==> src/rtl/branch_target_buffer.sv <==
// Direct-mapped branch target buffer with 2-bit replacement hysteresis,
// registered lookups (write-first against same-cycle updates) and saturating hit/miss counters.
module branch_target_buffer #(
  parameter int INDEX_BITS  = 3,
  parameter int COUNT_WIDTH = 16
) (
  input  logic                   clk,
  input  logic                   reset,
  input  logic                   lookup_valid,
  input  logic [31:0]            lookup_PC,
  output logic                   lookup_done,
  output logic                   hit,
  output logic [31:0]            predicted_target,
  input  logic [63:0]            tag_and_target_address,
  input  logic                   valid_tag_and_target,
  input  logic                   invalidate_all,
  output logic [COUNT_WIDTH-1:0] hit_count,
  output logic [COUNT_WIDTH-1:0] miss_count
);

  localparam int ENTRIES = 1 << INDEX_BITS;
  localparam int TAG_W   = 32 - INDEX_BITS;

  logic [ENTRIES-1:0] r_valid;
  logic [TAG_W-1:0]   r_tag    [ENTRIES];
  logic [31:0]        r_target [ENTRIES];
  logic [1:0]         r_conf   [ENTRIES];

  function automatic logic [1:0] conf_inc(input logic [1:0] c);
    return (c == 2'd3) ? c : c + 2'd1;
  endfunction

  function automatic logic [COUNT_WIDTH-1:0] cnt_inc(input logic [COUNT_WIDTH-1:0] c);
    return (c == '1) ? c : c + 1'b1;
  endfunction

  logic [31:0]           w_upd_pc;
  logic [31:0]           w_upd_target;
  logic [INDEX_BITS-1:0] w_upd_idx;
  logic [TAG_W-1:0]      w_upd_tag;
  logic                  w_upd_en;
  logic [TAG_W-1:0]      w_new_tag;
  logic [31:0]           w_new_target;
  logic [1:0]            w_new_conf;

  assign w_upd_pc     = tag_and_target_address[63:32];
  assign w_upd_target = tag_and_target_address[31:0];
  assign w_upd_idx    = w_upd_pc[INDEX_BITS-1:0];
  assign w_upd_tag    = w_upd_pc[31:INDEX_BITS];
  assign w_upd_en     = valid_tag_and_target && !invalidate_all;

  // Next state of the entry being updated; unchanged tag/target when hysteresis blocks a replace.
  always_comb begin
    w_new_tag    = r_tag[w_upd_idx];
    w_new_target = r_target[w_upd_idx];
    w_new_conf   = r_conf[w_upd_idx];
    if (!r_valid[w_upd_idx]) begin
      w_new_tag    = w_upd_tag;
      w_new_target = w_upd_target;
      w_new_conf   = 2'd1;
    end else if (r_tag[w_upd_idx] == w_upd_tag) begin
      w_new_target = w_upd_target;
      w_new_conf   = conf_inc(r_conf[w_upd_idx]);
    end else if (r_conf[w_upd_idx] == 2'd0) begin
      w_new_tag    = w_upd_tag;
      w_new_target = w_upd_target;
      w_new_conf   = 2'd1;
    end else begin
      w_new_conf   = r_conf[w_upd_idx] - 2'd1;
    end
  end

  logic [INDEX_BITS-1:0] w_lk_idx;
  logic [TAG_W-1:0]      w_lk_tag;
  logic                  w_fwd;
  logic                  w_eff_valid;
  logic [TAG_W-1:0]      w_eff_tag;
  logic [31:0]           w_eff_target;
  logic                  w_hit;

  assign w_lk_idx = lookup_PC[INDEX_BITS-1:0];
  assign w_lk_tag = lookup_PC[31:INDEX_BITS];

  // Write-first: a same-index update is forwarded into the lookup path.
  assign w_fwd        = w_upd_en && (w_upd_idx == w_lk_idx);
  assign w_eff_valid  = w_fwd ? 1'b1         : r_valid[w_lk_idx];
  assign w_eff_tag    = w_fwd ? w_new_tag    : r_tag[w_lk_idx];
  assign w_eff_target = w_fwd ? w_new_target : r_target[w_lk_idx];
  assign w_hit        = w_eff_valid && (w_eff_tag == w_lk_tag);

  always_ff @(posedge clk) begin
    if (reset) begin
      r_valid          <= '0;
      for (int i = 0; i < ENTRIES; i++) r_conf[i] <= 2'd0;
      lookup_done      <= 1'b0;
      hit              <= 1'b0;
      predicted_target <= '0;
      hit_count        <= '0;
      miss_count       <= '0;
    end else begin
      if (invalidate_all) begin
        r_valid <= '0;
        for (int i = 0; i < ENTRIES; i++) r_conf[i] <= 2'd0;
      end else if (valid_tag_and_target) begin
        r_valid[w_upd_idx] <= 1'b1;
        r_conf[w_upd_idx]  <= w_new_conf;
      end
      lookup_done      <= lookup_valid;
      hit              <= lookup_valid && w_hit;
      predicted_target <= (lookup_valid && w_hit) ? w_eff_target : 32'd0;
      if (lookup_valid) begin
        if (w_hit) hit_count  <= cnt_inc(hit_count);
        else       miss_count <= cnt_inc(miss_count);
      end
    end
  end

  // Tag/target storage carries no reset; validity alone qualifies it.
  always_ff @(posedge clk) begin
    if (!reset && w_upd_en) begin
      r_tag[w_upd_idx]    <= w_new_tag;
      r_target[w_upd_idx] <= w_new_target;
    end
  end

endmodule

==> config.mk <==
export PLATFORM = asap7
export DESIGN_NAME = branch_target_buffer
export DESIGN_NICKNAME = d
export VERILOG_FILES = /design/src/rtl/branch_target_buffer.sv
export SDC_FILE = /design/constraint.sdc
export NUM_CORES = 1
export LEC_CHECK = 0
export ABC_AREA = 1
export BUFFER_PORTS_ARGS = -buffer_cell BUFx2_ASAP7_75t_R
export CORE_ASPECT_RATIO = 1.1
export CORE_MARGIN = 1
export CORE_UTILIZATION = 60
export CORNER = BC
export CTS_CLUSTER_DIAMETER = 5
export DETAILED_ROUTE_END_ITERATION = 10
export PLACE_DENSITY = 0.87
export SLEW_MARGIN = 20
export SYNTH_ARGS = -nofsm -noshare
export SYNTH_HDL_FRONTEND = slang
export SYNTH_SLANG_ARGS = --single-unit
==> constraint.sdc <==
# times in ps, capacitances in fF
create_clock -name clk -period 442 [get_ports clk]
set_clock_uncertainty 15 [all_clocks]
set_input_delay 66.3 -clock clk [delete_from_list [all_inputs] [get_ports clk]]
set_output_delay 66.3 -clock clk [all_outputs]
set_load 10 [all_outputs]
==> results.toml, run 1 <==
[place]
gp_congestion = 0.5987
hpwl_um = 8494
place.port_buffers = 166
dp_cells = 4956

[cells_and_area]
syn_to_final_growth_pct = 12.26
fillers = 3925
fin_nets = 4852
drive_gt1_share_pct = 16.76
fin_cells = 5100
fin_util_pct = 67.96
insertedDiodeCount = 0

[power]
switching_power_mw = 2.496
pwr-share-clk_pct = 38.9
power_mw = 8.302
combinationalPowerShare_pct = 23.4
p_sw_share_pct = 30.07
powerDensity_mw_per_mm2 = 14130
internal_power_mw = 5.805
p_leak_nw = 365.9
irDropWorstVdd_mv = 7.575
pwr-share-seq_pct = 37.7

[synthesis]
syn_area_sq_um = 523.3
synth_flop_cell = "DFFHQNx1"
synth_seq_cells = 578
synth_top_area_cell = "DFFHQNx1"
yosysSeqAreaShare_pct = 32.21
syn_area_per_cell_sq_um = 0.1153
synth_area_leaders = "DFFHQNx1 (32%), AO21x1 (18%), NOR2x1 (14%)"
yosys.cell_types.count = 41
yosys_warnings = 1
async_flop_share_pct = 0
synth_top_area_share_pct = 32.21
synth_fp_nets = 4640
synth_cells = 4539

[route]
firstDrtPassIters = 4
drt-initial-drc-count = 1063
num_vias = 40790
wire_per_inst_um = 2.531
drcViolationCount = 0
final_antenna_net_count = 0
vias_per_cell = 7.999
wl_um = 12910

[setup_path]
cp-startpoint = "miss_count[0]"
cp.depth = 20
rr_worst_depth = 20
critPathMostFrequentCell = "NOR2x1"
r2r_end = "miss_count[6]"
crit_chain = "NOR2x1 > AND2x2 > NAND2x1 > NOR2x1 > NAND2x2 > NOR2x1 > NAND2x1 > NOR2x1 > NAND2x2 > NOR2x1 > NAND2x1 > NOR2x1 > AND2x2 > NAND2x1 > INVx1 > AO21x1 > NOR2x2 > BUFx3 > NAND2x1 > AOI21x1"
slowest_delay_ps = 49
critPathKind = "reg -> reg"
crit_buf_inv = 2
crit_arrival_ps = 457
cp_max_fo = 6
worstSetupEndpointType = "flop"
reg2reg_setup_slack_ps = 35
required_ps = 492
crit_family = "simple AND/OR/NAND/NOR gates"
critical_path.endpoint = "miss_count[6]"
crit_slowest_cell = "DFFHQNx1"
reg2reg_from = "miss_count[0]"
start_kind = "flop"

[clocking]
cts_buffers = 78
cts-root-buf = "BUFx8"
clock-sinks = 578
cts.repair.resized = 0
cts_setup_buffers = 0
cts-htree-levels = 3
clk_latency_ps = 80
cts_tree = "done"
clock_path_buffers = 3
cts_hold_buf = 1
clk_pin_slew_ps = 9

[global_routing]
grtUsageTotal_pct = 15.36
grt_pass1_wl_um = 19560
grtUsagem2_pct = 34.89
grt.busiest_layer = "M2"
grtUsagem4_pct = 3.589
grt_pass1_vias = 36790
gr-usage-m3_pct = 32.68
overflow = 0
grt_max_degree = 73

[outcome]
outcome = "completed"

[timing]
rsz0062_at_grt = "false"
worst_pin_slew_ps = 193.8
post-route-period-util_pct = 92.08
setup_viol = 0
finalHoldViolations = 0
fmax_mhz = 2457
slew_headroom_pct = 39.43
finalMaxSlewViolations = 0
fin_crit_ps = 407.0

[floorplan]
io_pins = 167
fp.dieArea_sq_um = 994.4
rows = 114
die_w_um = 30.16
die_h_um = 32.97
initial_core_util_pct = 60.54
coreArea_sq_um = 864.3

[flow_run]
maxCapViolations = 0

[min_path]
hold_class = "in -> reg"
layout by cell type, fill, tap and decap left out, types with 10 or more instances in the layout:
master | Yosys | final
AND2x2 | 21 | 15
AND3x1 | 54 | 51
AO21x1 | 1073 | 1073
AO221x1 | 14 | 14
AO32x1 | 67 | 67
AOI21x1 | 175 | 175
BUFx16f | 0 | 71
BUFx2 | 270 | 168
BUFx24 | 0 | 11
BUFx3 | 33 | 211
BUFx6f | 18 | 91
DFFHQNx1 | 578 | 578
INVx1 | 482 | 479
INVx5 | 1 | 10
INVx6 | 1 | 10
NAND2x1 | 376 | 375
NAND2x2 | 13 | 14
NAND3x1 | 128 | 128
NOR2x1 | 810 | 810
NOR3x1 | 11 | 11
OA211x2 | 28 | 28
OA21x2 | 50 | 50
OAI21x1 | 186 | 186
OAI22x1 | 17 | 17
OR2x2 | 11 | 11
OR4x1 | 28 | 28
XOR2x2 | 47 | 47
worst min-delay path by stage:
stage | endpoint | cells past startpoint | from
after floorplan | hit_count[10] | 1 | hit_count[10]
after global placement | hit_count[4] | 1 | hit_count[4]
after detailed placement | hit_count[10] | 1 | hit_count[10]
after CTS | lookup_done | 3 | lookup_valid
after global routing | lookup_done | 3 | lookup_valid
final | lookup_done | 3 | lookup_valid
registers in the layout, summed over array words and instances, names as in the netlist:
register / flops
hit_count: 16
miss_count: 16
r_conf: 16
r_valid: 8
predicted_target: 32
hit: 1
lookup_done: 1
r_tag: 232
r_target: 256
stage by stage:
stage | TNS, ps | setup WS (ps) | hold WS (ps) | area, sq um
after floorplan | 0 | 34.66 | 20.11 | 523.3
after CTS | 0 | 36.42 | 3.118 | 587.4
final | 0 | 35.01 | 8.775 | 587.4
after global placement | -40.83 | -5.126 | 21.21 | 549.3
after detailed placement | -88.91 | -6.726 | 21.44 | 549.3
after global routing | 0 | 17.09 | 2.756 | 587.4
tightest hold or removal path, delay by kind of cell:
kind,cells,cell delay (ps)
AND/OR/NAND/NOR,1,16
buffers and inverters,2,27
synth_stat cells, drive strengths merged, types with 4 or more instances:
cell	count
AND2	22
AND3	54
AO21	1073
AO221	14
AO32	67
AOI21	175
BUF	337
DFFHQN	578
INV	489
NAND2	389
NAND3	128
NOR2	816
NOR3	11
OA21	50
OA211	28
OAI21	186
OAI22	17
OR2	11
OR3	7
OR4	28
XNOR2	4
XOR2	47
cells by family after synthesis:
logic type	count (synthesis)	share of synthesized area, %
AOI/OAI and AO/OA	1612	29.99
and+or+nand+nor	1472	26.87
buffers and inverters	826	9.362
DFF	578	32.21
xor gates and xnor gates	51	1.563
area by class of cell:
cell class                      count  area (sq um)  area share, %
Tap cell                          286         8.340          1.420
Multi-Input combinational cell   3135         306.4          52.16
Clock buffer                      107         31.58          5.376
Inverter                          489         21.71          3.696
Timing Repair Buffer              469         44.34          7.548
Sequential cell                   578         168.5          28.69
Clock inverter                     36         6.503          1.107
power by group through the flow:
stage	Clock (mW)	Combinational (mW)	Sequential, mW
after CTS	3.22	1.92	3.13
after global routing	3.30	2.01	3.15
after floorplan	0	1.68	3.12
after global placement	0	1.88	3.16
final	3.23	1.94	3.13
after detailed placement	0	1.91	3.17
routing by layer:
metal / share of wire, % / routed length [um] / up-vias
M7: 0 / 0 / -
M2: 31 / 4043 / 21670
M1: - / - / 15370
M5: 3.0 / 388 / 6
M6: 0.039 / 5 / 0
M4: 16 / 2028 / 329
M3: 50 / 6443 / 3424
No activity file was read; power rests on OpenSTA's default activity.
==> inputs of run 2 (changes only) <==
ABC_AREA = not set   (was 1)
==> run 2 against run 1 <==
Against the previous run: first-iteration DRC count is 9.6% higher; largest cell class unchanged; core utilization hardly changed; sequential share of layout area is 1.5 points higher; via count is 0.99% higher.
==> results.toml, run 2 <==
[global_routing]
gr-usage-m3_pct = 35.58
grtUsageTotal_pct = 17.26
grt_pass1_vias = 36500
grtUsagem2_pct = 38.60
grt_max_degree = 101
grt.busiest_layer = "M2"
grtUsagem4_pct = 5.223
overflow = 0
grt_pass1_wl_um = 20560

[setup_path]
crit_family = "simple AND/OR/NAND/NOR gates"
slowest_delay_ps = 42
crit_chain = "NAND2x1 > OA211x2 > OR3x1 > AO22x2 > BUFx6f > BUFx3 > AND3x1 > OR4x1 > AO21x1 > AOI211x1 > AND4x1 > AND5x2 > BUFx6f > OA211x2"
crit_buf_inv = 3
r2r_end = "predicted_target[12]"
critPathKind = "reg -> reg"
required_ps = 490
start_kind = "flop"
rr_worst_depth = 14
crit_arrival_ps = 459
crit_slowest_cell = "DFFHQNx1"
worstSetupEndpointType = "flop"
reg2reg_from = "r_conf[5][1]"
cp_max_fo = 24
reg2reg_setup_slack_ps = 31

[timing]
finalMaxSlewViolations = 0
fmax_mhz = 2433
post-route-period-util_pct = 93.00
slew_headroom_pct = 23.34
hold_ws_ps = 6.882
setup_viol = 0
rsz0062_at_grt = "false"
worst_pin_slew_ps = 245.3
fin_crit_ps = 411.0
finalHoldViolations = 0

[power]
combinationalPowerShare_pct = 25.8
pwr-share-clk_pct = 35.1
p_sw_share_pct = 29.47
powerDensity_mw_per_mm2 = 13950
internal_power_mw = 5.490
pwr-share-seq_pct = 39.1
p_leak_nw = 368.1
irDropWorstVdd_mv = 8.027
switching_power_mw = 2.294

[synthesis]
synth_most_common_cell = "AO21x1"
async_flop_share_pct = 0
synth_fp_nets = 4206
synth_flop_cell = "DFFHQNx1"
synth_cells = 4105
yosysSeqAreaShare_pct = 33.92
synth_area_leaders = "DFFHQNx1 (34%), AO21x1 (13%), OA211x2 (5.9%)"
synth_top_area_share_pct = 33.92
synth_top_area_cell = "DFFHQNx1"
syn_area_sq_um = 496.8
yosys_warnings = 1
synth_common_cells = "AO21x1 (760), DFFHQNx1 (578), NOR2x1 (334)"
synth_seq_cells = 578
yosys.cell_types.count = 53
syn_area_per_cell_sq_um = 0.1210

[clocking]
clk_latency_ps = 78
clock_path_buffers = 3
cts_buffers = 67
clock-sinks = 578
clk_pin_slew_ps = 12
cts-root-buf = "BUFx8"
cts_tree = "done"
cts-htree-levels = 3

[cells_and_area]
layout_commonest_cell = "AO21x1"
regMostFlops = "r_target"
fin_util_pct = 67.99
drive_gt1_share_pct = 36.17
insertedDiodeCount = 0
syn_to_final_growth_pct = 12.29
fin_nets = 4444
largest_reg_flops = 256
reg.largest.list = "r_target x256, r_tag x232, predicted_target x32"
final_cell_mix = "AO21x1 (760), DFFHQNx1 (578), NOR2x1 (328)"

[min_path]
hold_class = "in -> reg"
hold_end = "r_valid[2]"
worstHoldPathCells = 3
min_from = "invalidate_all"

[floorplan]
initial_core_util_pct = 60.55
io_pins = 167
die_w_um = 29.44
fp.dieArea_sq_um = 947.3
rows = 111
die_h_um = 32.18
coreArea_sq_um = 820.5

[route]
num_vias = 41200
wire_per_inst_um = 2.996
drcViolationCount = 0
drt-initial-drc-count = 1165
vias_per_cell = 8.814
firstDrtPassIters = 5
wl_um = 14000
final_antenna_net_count = 0

[flow_run]
maxCapViolations = 0

[place]
hpwl_um = 9470
gp_congestion = 0.6596
place.port_buffers = 166

[outcome]
outcome = "completed"
## run 2: changes by cell type in the layout (fill, tap and decap cells not counted), moves of 50 or more
cell     delta
AO21x1    -313
OA21x2     +88
NAND2x1    -61
BUFx3      +56
AND3x1     +52
OR2x2      +50
NOR2x1    -482
OA211x2   +224
NAND3x1   -114
AOI21x1   -148
AND2x2    +304
OR3x1      +84
INVx1     -172
OAI21x1   -149
## run 2: stage by stage
stage	total power, mW	instance area [sq um]	cells	setup slack (ps)	TNS (ps)
after floorplan	4.733	496.8	4105	15.90	0
after global placement	5.018	525.0	4550	-28.82	-5853
after detailed placement	5.045	525.0	4550	-33.29	-7103
after CTS	7.739	557.9	4674	43.29	0
after global routing	7.923	557.9	4674	32.20	0
final	7.785	557.9	4674	30.96	0
## run 2: logic make-up (layout without fill, tap and decap cells)
family	count (synthesis)	in the layout	share of synthesized area, %
buffers and inverters	655	946	8.311
AOI/OAI and AO/OA	1483	1483	31.78
xor gates and xnor gates	39	39	1.268
DFF	578	578	33.92
and+or+nand+nor	1350	1350	24.72
## run 2: power groups by stage
stage	Combinational, mW	Clock, mW	Sequential [mW]
2_1_floorplan	1.70	0	3.03
4_1_cts	1.98	2.72	3.04
6_report	2.01	2.74	3.04
5_1_grt	2.07	2.80	3.06
3_3_place_gp	1.94	0	3.08
3_5_place_dp	1.97	0	3.08
## run 2: final cells by class
type	instances	area, sq um
Timing Repair Buffer	512	47.02
Tap cell	278	8.106
Multi-Input combinational cell	2872	287.7
Fill cell	3888	262.6
Sequential cell	578	168.5
Clock inverter	33	7.465
Clock buffer	89	25.28
Inverter	312	13.76
## run 2: worst max-delay path by stage
stage                          startpoint              endpoint  depth (start not counted)
2_1_floorplan  tag_and_target_address[34]  predicted_target[18]                         15
6_report                     r_conf[5][1]  predicted_target[12]                         14
4_1_cts                      r_tag[3][23]  predicted_target[20]                         13
5_1_grt                      r_conf[5][1]  predicted_target[14]                         14
3_5_place_dp   tag_and_target_address[32]  predicted_target[20]                         14
3_3_place_gp   tag_and_target_address[32]  predicted_target[20]                         14
## run 2: worst register-to-register path, stage by stage, from the launching register on
cell      delay, ps
DFFHQNx1         42
NAND2x1           8
OA211x2          25
OR3x1            26
AO22x2           32
BUFx6f           27
BUFx3            34
AND3x1           12
OR4x1            33
AO21x1           21
AOI211x1         11
AND4x1           25
AND5x2           33
BUFx6f           26
OA211x2          27
## run 2: repair_timing
item / in CTS / in global routing
hold endpoints to repair: 2 / 0
hold buffers: 2 / 0
resized for setup: 0 / 0
setup buffers: 0 / 0
## run 2: per-layer routing
layer / routed length (um) / vias to the layer above
M1: - / 14760
M2: 4032 / 21550
M3: 6768 / 4369
M4: 2626 / 509
M5: 572 / 8
M6: 1 / 2
M7: 0 / -
==> inputs of run 3 (changes only) <==
MAX_ROUTING_LAYER = M5   (was not set)
==> run 3 against run 2 <==
Against the previous run: final area down 0.24%; wire length up 0.96%; die area unchanged; power up 1.0%; register-to-register slack better by 4 ps; critical path depth down 1.
==> results.toml, run 3 (same netlist as run 2, synthesis figures left out) <==
[setup_path]
start_kind = "flop"
worstSetupEndpointType = "flop"
critPathKind = "reg -> reg"
rr_worst_depth = 13
r2r_end = "predicted_target[28]"
cp_max_fo = 14
required_ps = 493
crit_arrival_ps = 458
reg2reg_setup_slack_ps = 35
reg2reg_from = "r_tag[3][23]"

[clocking]
clk_latency_ps = 77
cts_buffers = 69
clk_pin_slew_ps = 11
cts-root-buf = "BUFx8"
cts_hold_buf = 1
clock-sinks = 578
cts.repair.resized = 0
cts-htree-levels = 3
cts_tree = "done"
cts_setup_buffers = 0
clock_path_buffers = 3

[global_routing]
grtUsagem4_pct = 5.374
grt.busiest_layer = "M2"
grt_pass1_wl_um = 20690
grtUsagem2_pct = 38.62
grtUsageTotal_pct = 22.65
gr-usage-m3_pct = 36.25
grt_pass1_vias = 35920
grt_max_degree = 79
overflow = 0

[route]
vias_per_cell = 8.841
drcViolationCount = 0
drt-initial-drc-count = 1201
num_vias = 41230
wl_um = 14140
final_antenna_net_count = 0
wire_per_inst_um = 3.032
firstDrtPassIters = 5

[floorplan]
die_h_um = 32.18
die_w_um = 29.44
rows = 111
coreArea_sq_um = 820.5
io_pins = 167
fp.dieArea_sq_um = 947.3
initial_core_util_pct = 60.55

[power]
combinationalPowerShare_pct = 25.5
internal_power_mw = 5.586
powerDensity_mw_per_mm2 = 14130
irDropWorstVdd_mv = 7.560
pwr-share-seq_pct = 38.7
p_leak_nw = 368.5
switching_power_mw = 2.280
p_sw_share_pct = 28.98
pwr-share-clk_pct = 35.8

[cells_and_area]
drive_gt1_share_pct = 36.01
fin_cells = 4663
layout_commonest_cell = "AO21x1"
final_cell_mix = "AO21x1 (760), DFFHQNx1 (578), NOR2x1 (328)"
reg.largest.list = "r_target x256, r_tag x232, predicted_target x32"
fin_nets = 4432
regMostFlops = "r_target"
largest_reg_flops = 256
fin_util_pct = 67.83
fillers = 3906
syn_to_final_growth_pct = 12.01
insertedDiodeCount = 0

[timing]
slew_headroom_pct = 45.29
finalMaxSlewViolations = 0
setup_viol = 0
fin_ws_ps = 34.65
worst_pin_slew_ps = 175.1
finalHoldViolations = 0
fmax_mhz = 2455
hold_ws_ps = 8.215
fin_crit_ps = 407.4
post-route-period-util_pct = 92.16
rsz0062_at_grt = "false"

[min_path]
hold_end = "r_valid[2]"
min_from = "invalidate_all"
worstHoldPathCells = 3
hold_class = "in -> reg"

[place]
gp_congestion = 0.7768
place.port_buffers = 166
pre_cts_slack_ps = -27.53
hpwl_um = 9512
dp_cells = 4537

[flow_run]
maxCapViolations = 0

[outcome]
outcome = "completed"
==> run 3: worst max-delay path, stage by stage (launching register included) <==
cell	delay (ps)
DFFHQNx1	43
AND2x2	20
AO21x1	17
AO222x2	29
OR3x1	27
XNOR2x1	17
OR5x1	34
OR5x1	27
OR5x1	41
BUFx6f	21
BUFx6f	18
OA211x2	30
AO21x2	27
OA211x2	25
==> run 3: cell type report <==
| cell class | instances | area, sq um | share of cell area, % |
|---|---|---|---|
| multi-input cells | 2872 | 287.7 | 51.70 |
| flip-flops and latches | 578 | 168.5 | 30.29 |
| repair buffers | 498 | 45.93 | 8.253 |
| clock buffers | 96 | 27.09 | 4.868 |
| inverters | 312 | 13.76 | 2.473 |
| well taps | 278 | 8.106 | 1.457 |
| clock inverters | 29 | 5.395 | 0.9693 |
==> run 3: how the worst max path moves through the flow <==
stage	from	endpoint	slack, ps	cells after the start
floorplan	tag_and_target_address[34]	predicted_target[18]	16	15
global placement	tag_and_target_address[32]	predicted_target[28]	-24	14
detailed placement	tag_and_target_address[32]	predicted_target[28]	-28	14
CTS	r_tag[3][23]	predicted_target[28]	42	13
global route	r_tag[3][23]	predicted_target[28]	33	13
finish	r_tag[3][23]	predicted_target[28]	35	13
==> run 3: metrics by stage <==
step           setup TNS (ps)  area, sq um  total power, mW
2_1_floorplan               0        496.8            4.733
3_3_place_gp            -3275        524.0            5.019
3_5_place_dp            -4456        524.0            5.044
4_1_cts                     0        556.5            7.818
5_1_grt                     0        556.5            8.004
6_report                    0        556.5            7.866
==> run 3: power by group through the flow <==
stage | Clock, mW | Sequential (mW) | Combinational, mW
floorplan | 0 | 3.03 | 1.70
global placement | 0 | 3.08 | 1.94
detailed placement | 0 | 3.08 | 1.96
CTS | 2.80 | 3.04 | 1.98
global route | 2.88 | 3.06 | 2.06
finish | 2.81 | 3.05 | 2.01
==> run 3: routing by layer <==
layer,routed length (um),share of wire (%)
M6,0,0
M5,556,3.9
M2,4065,29
M3,6886,49
M4,2628,19
M7,0,0
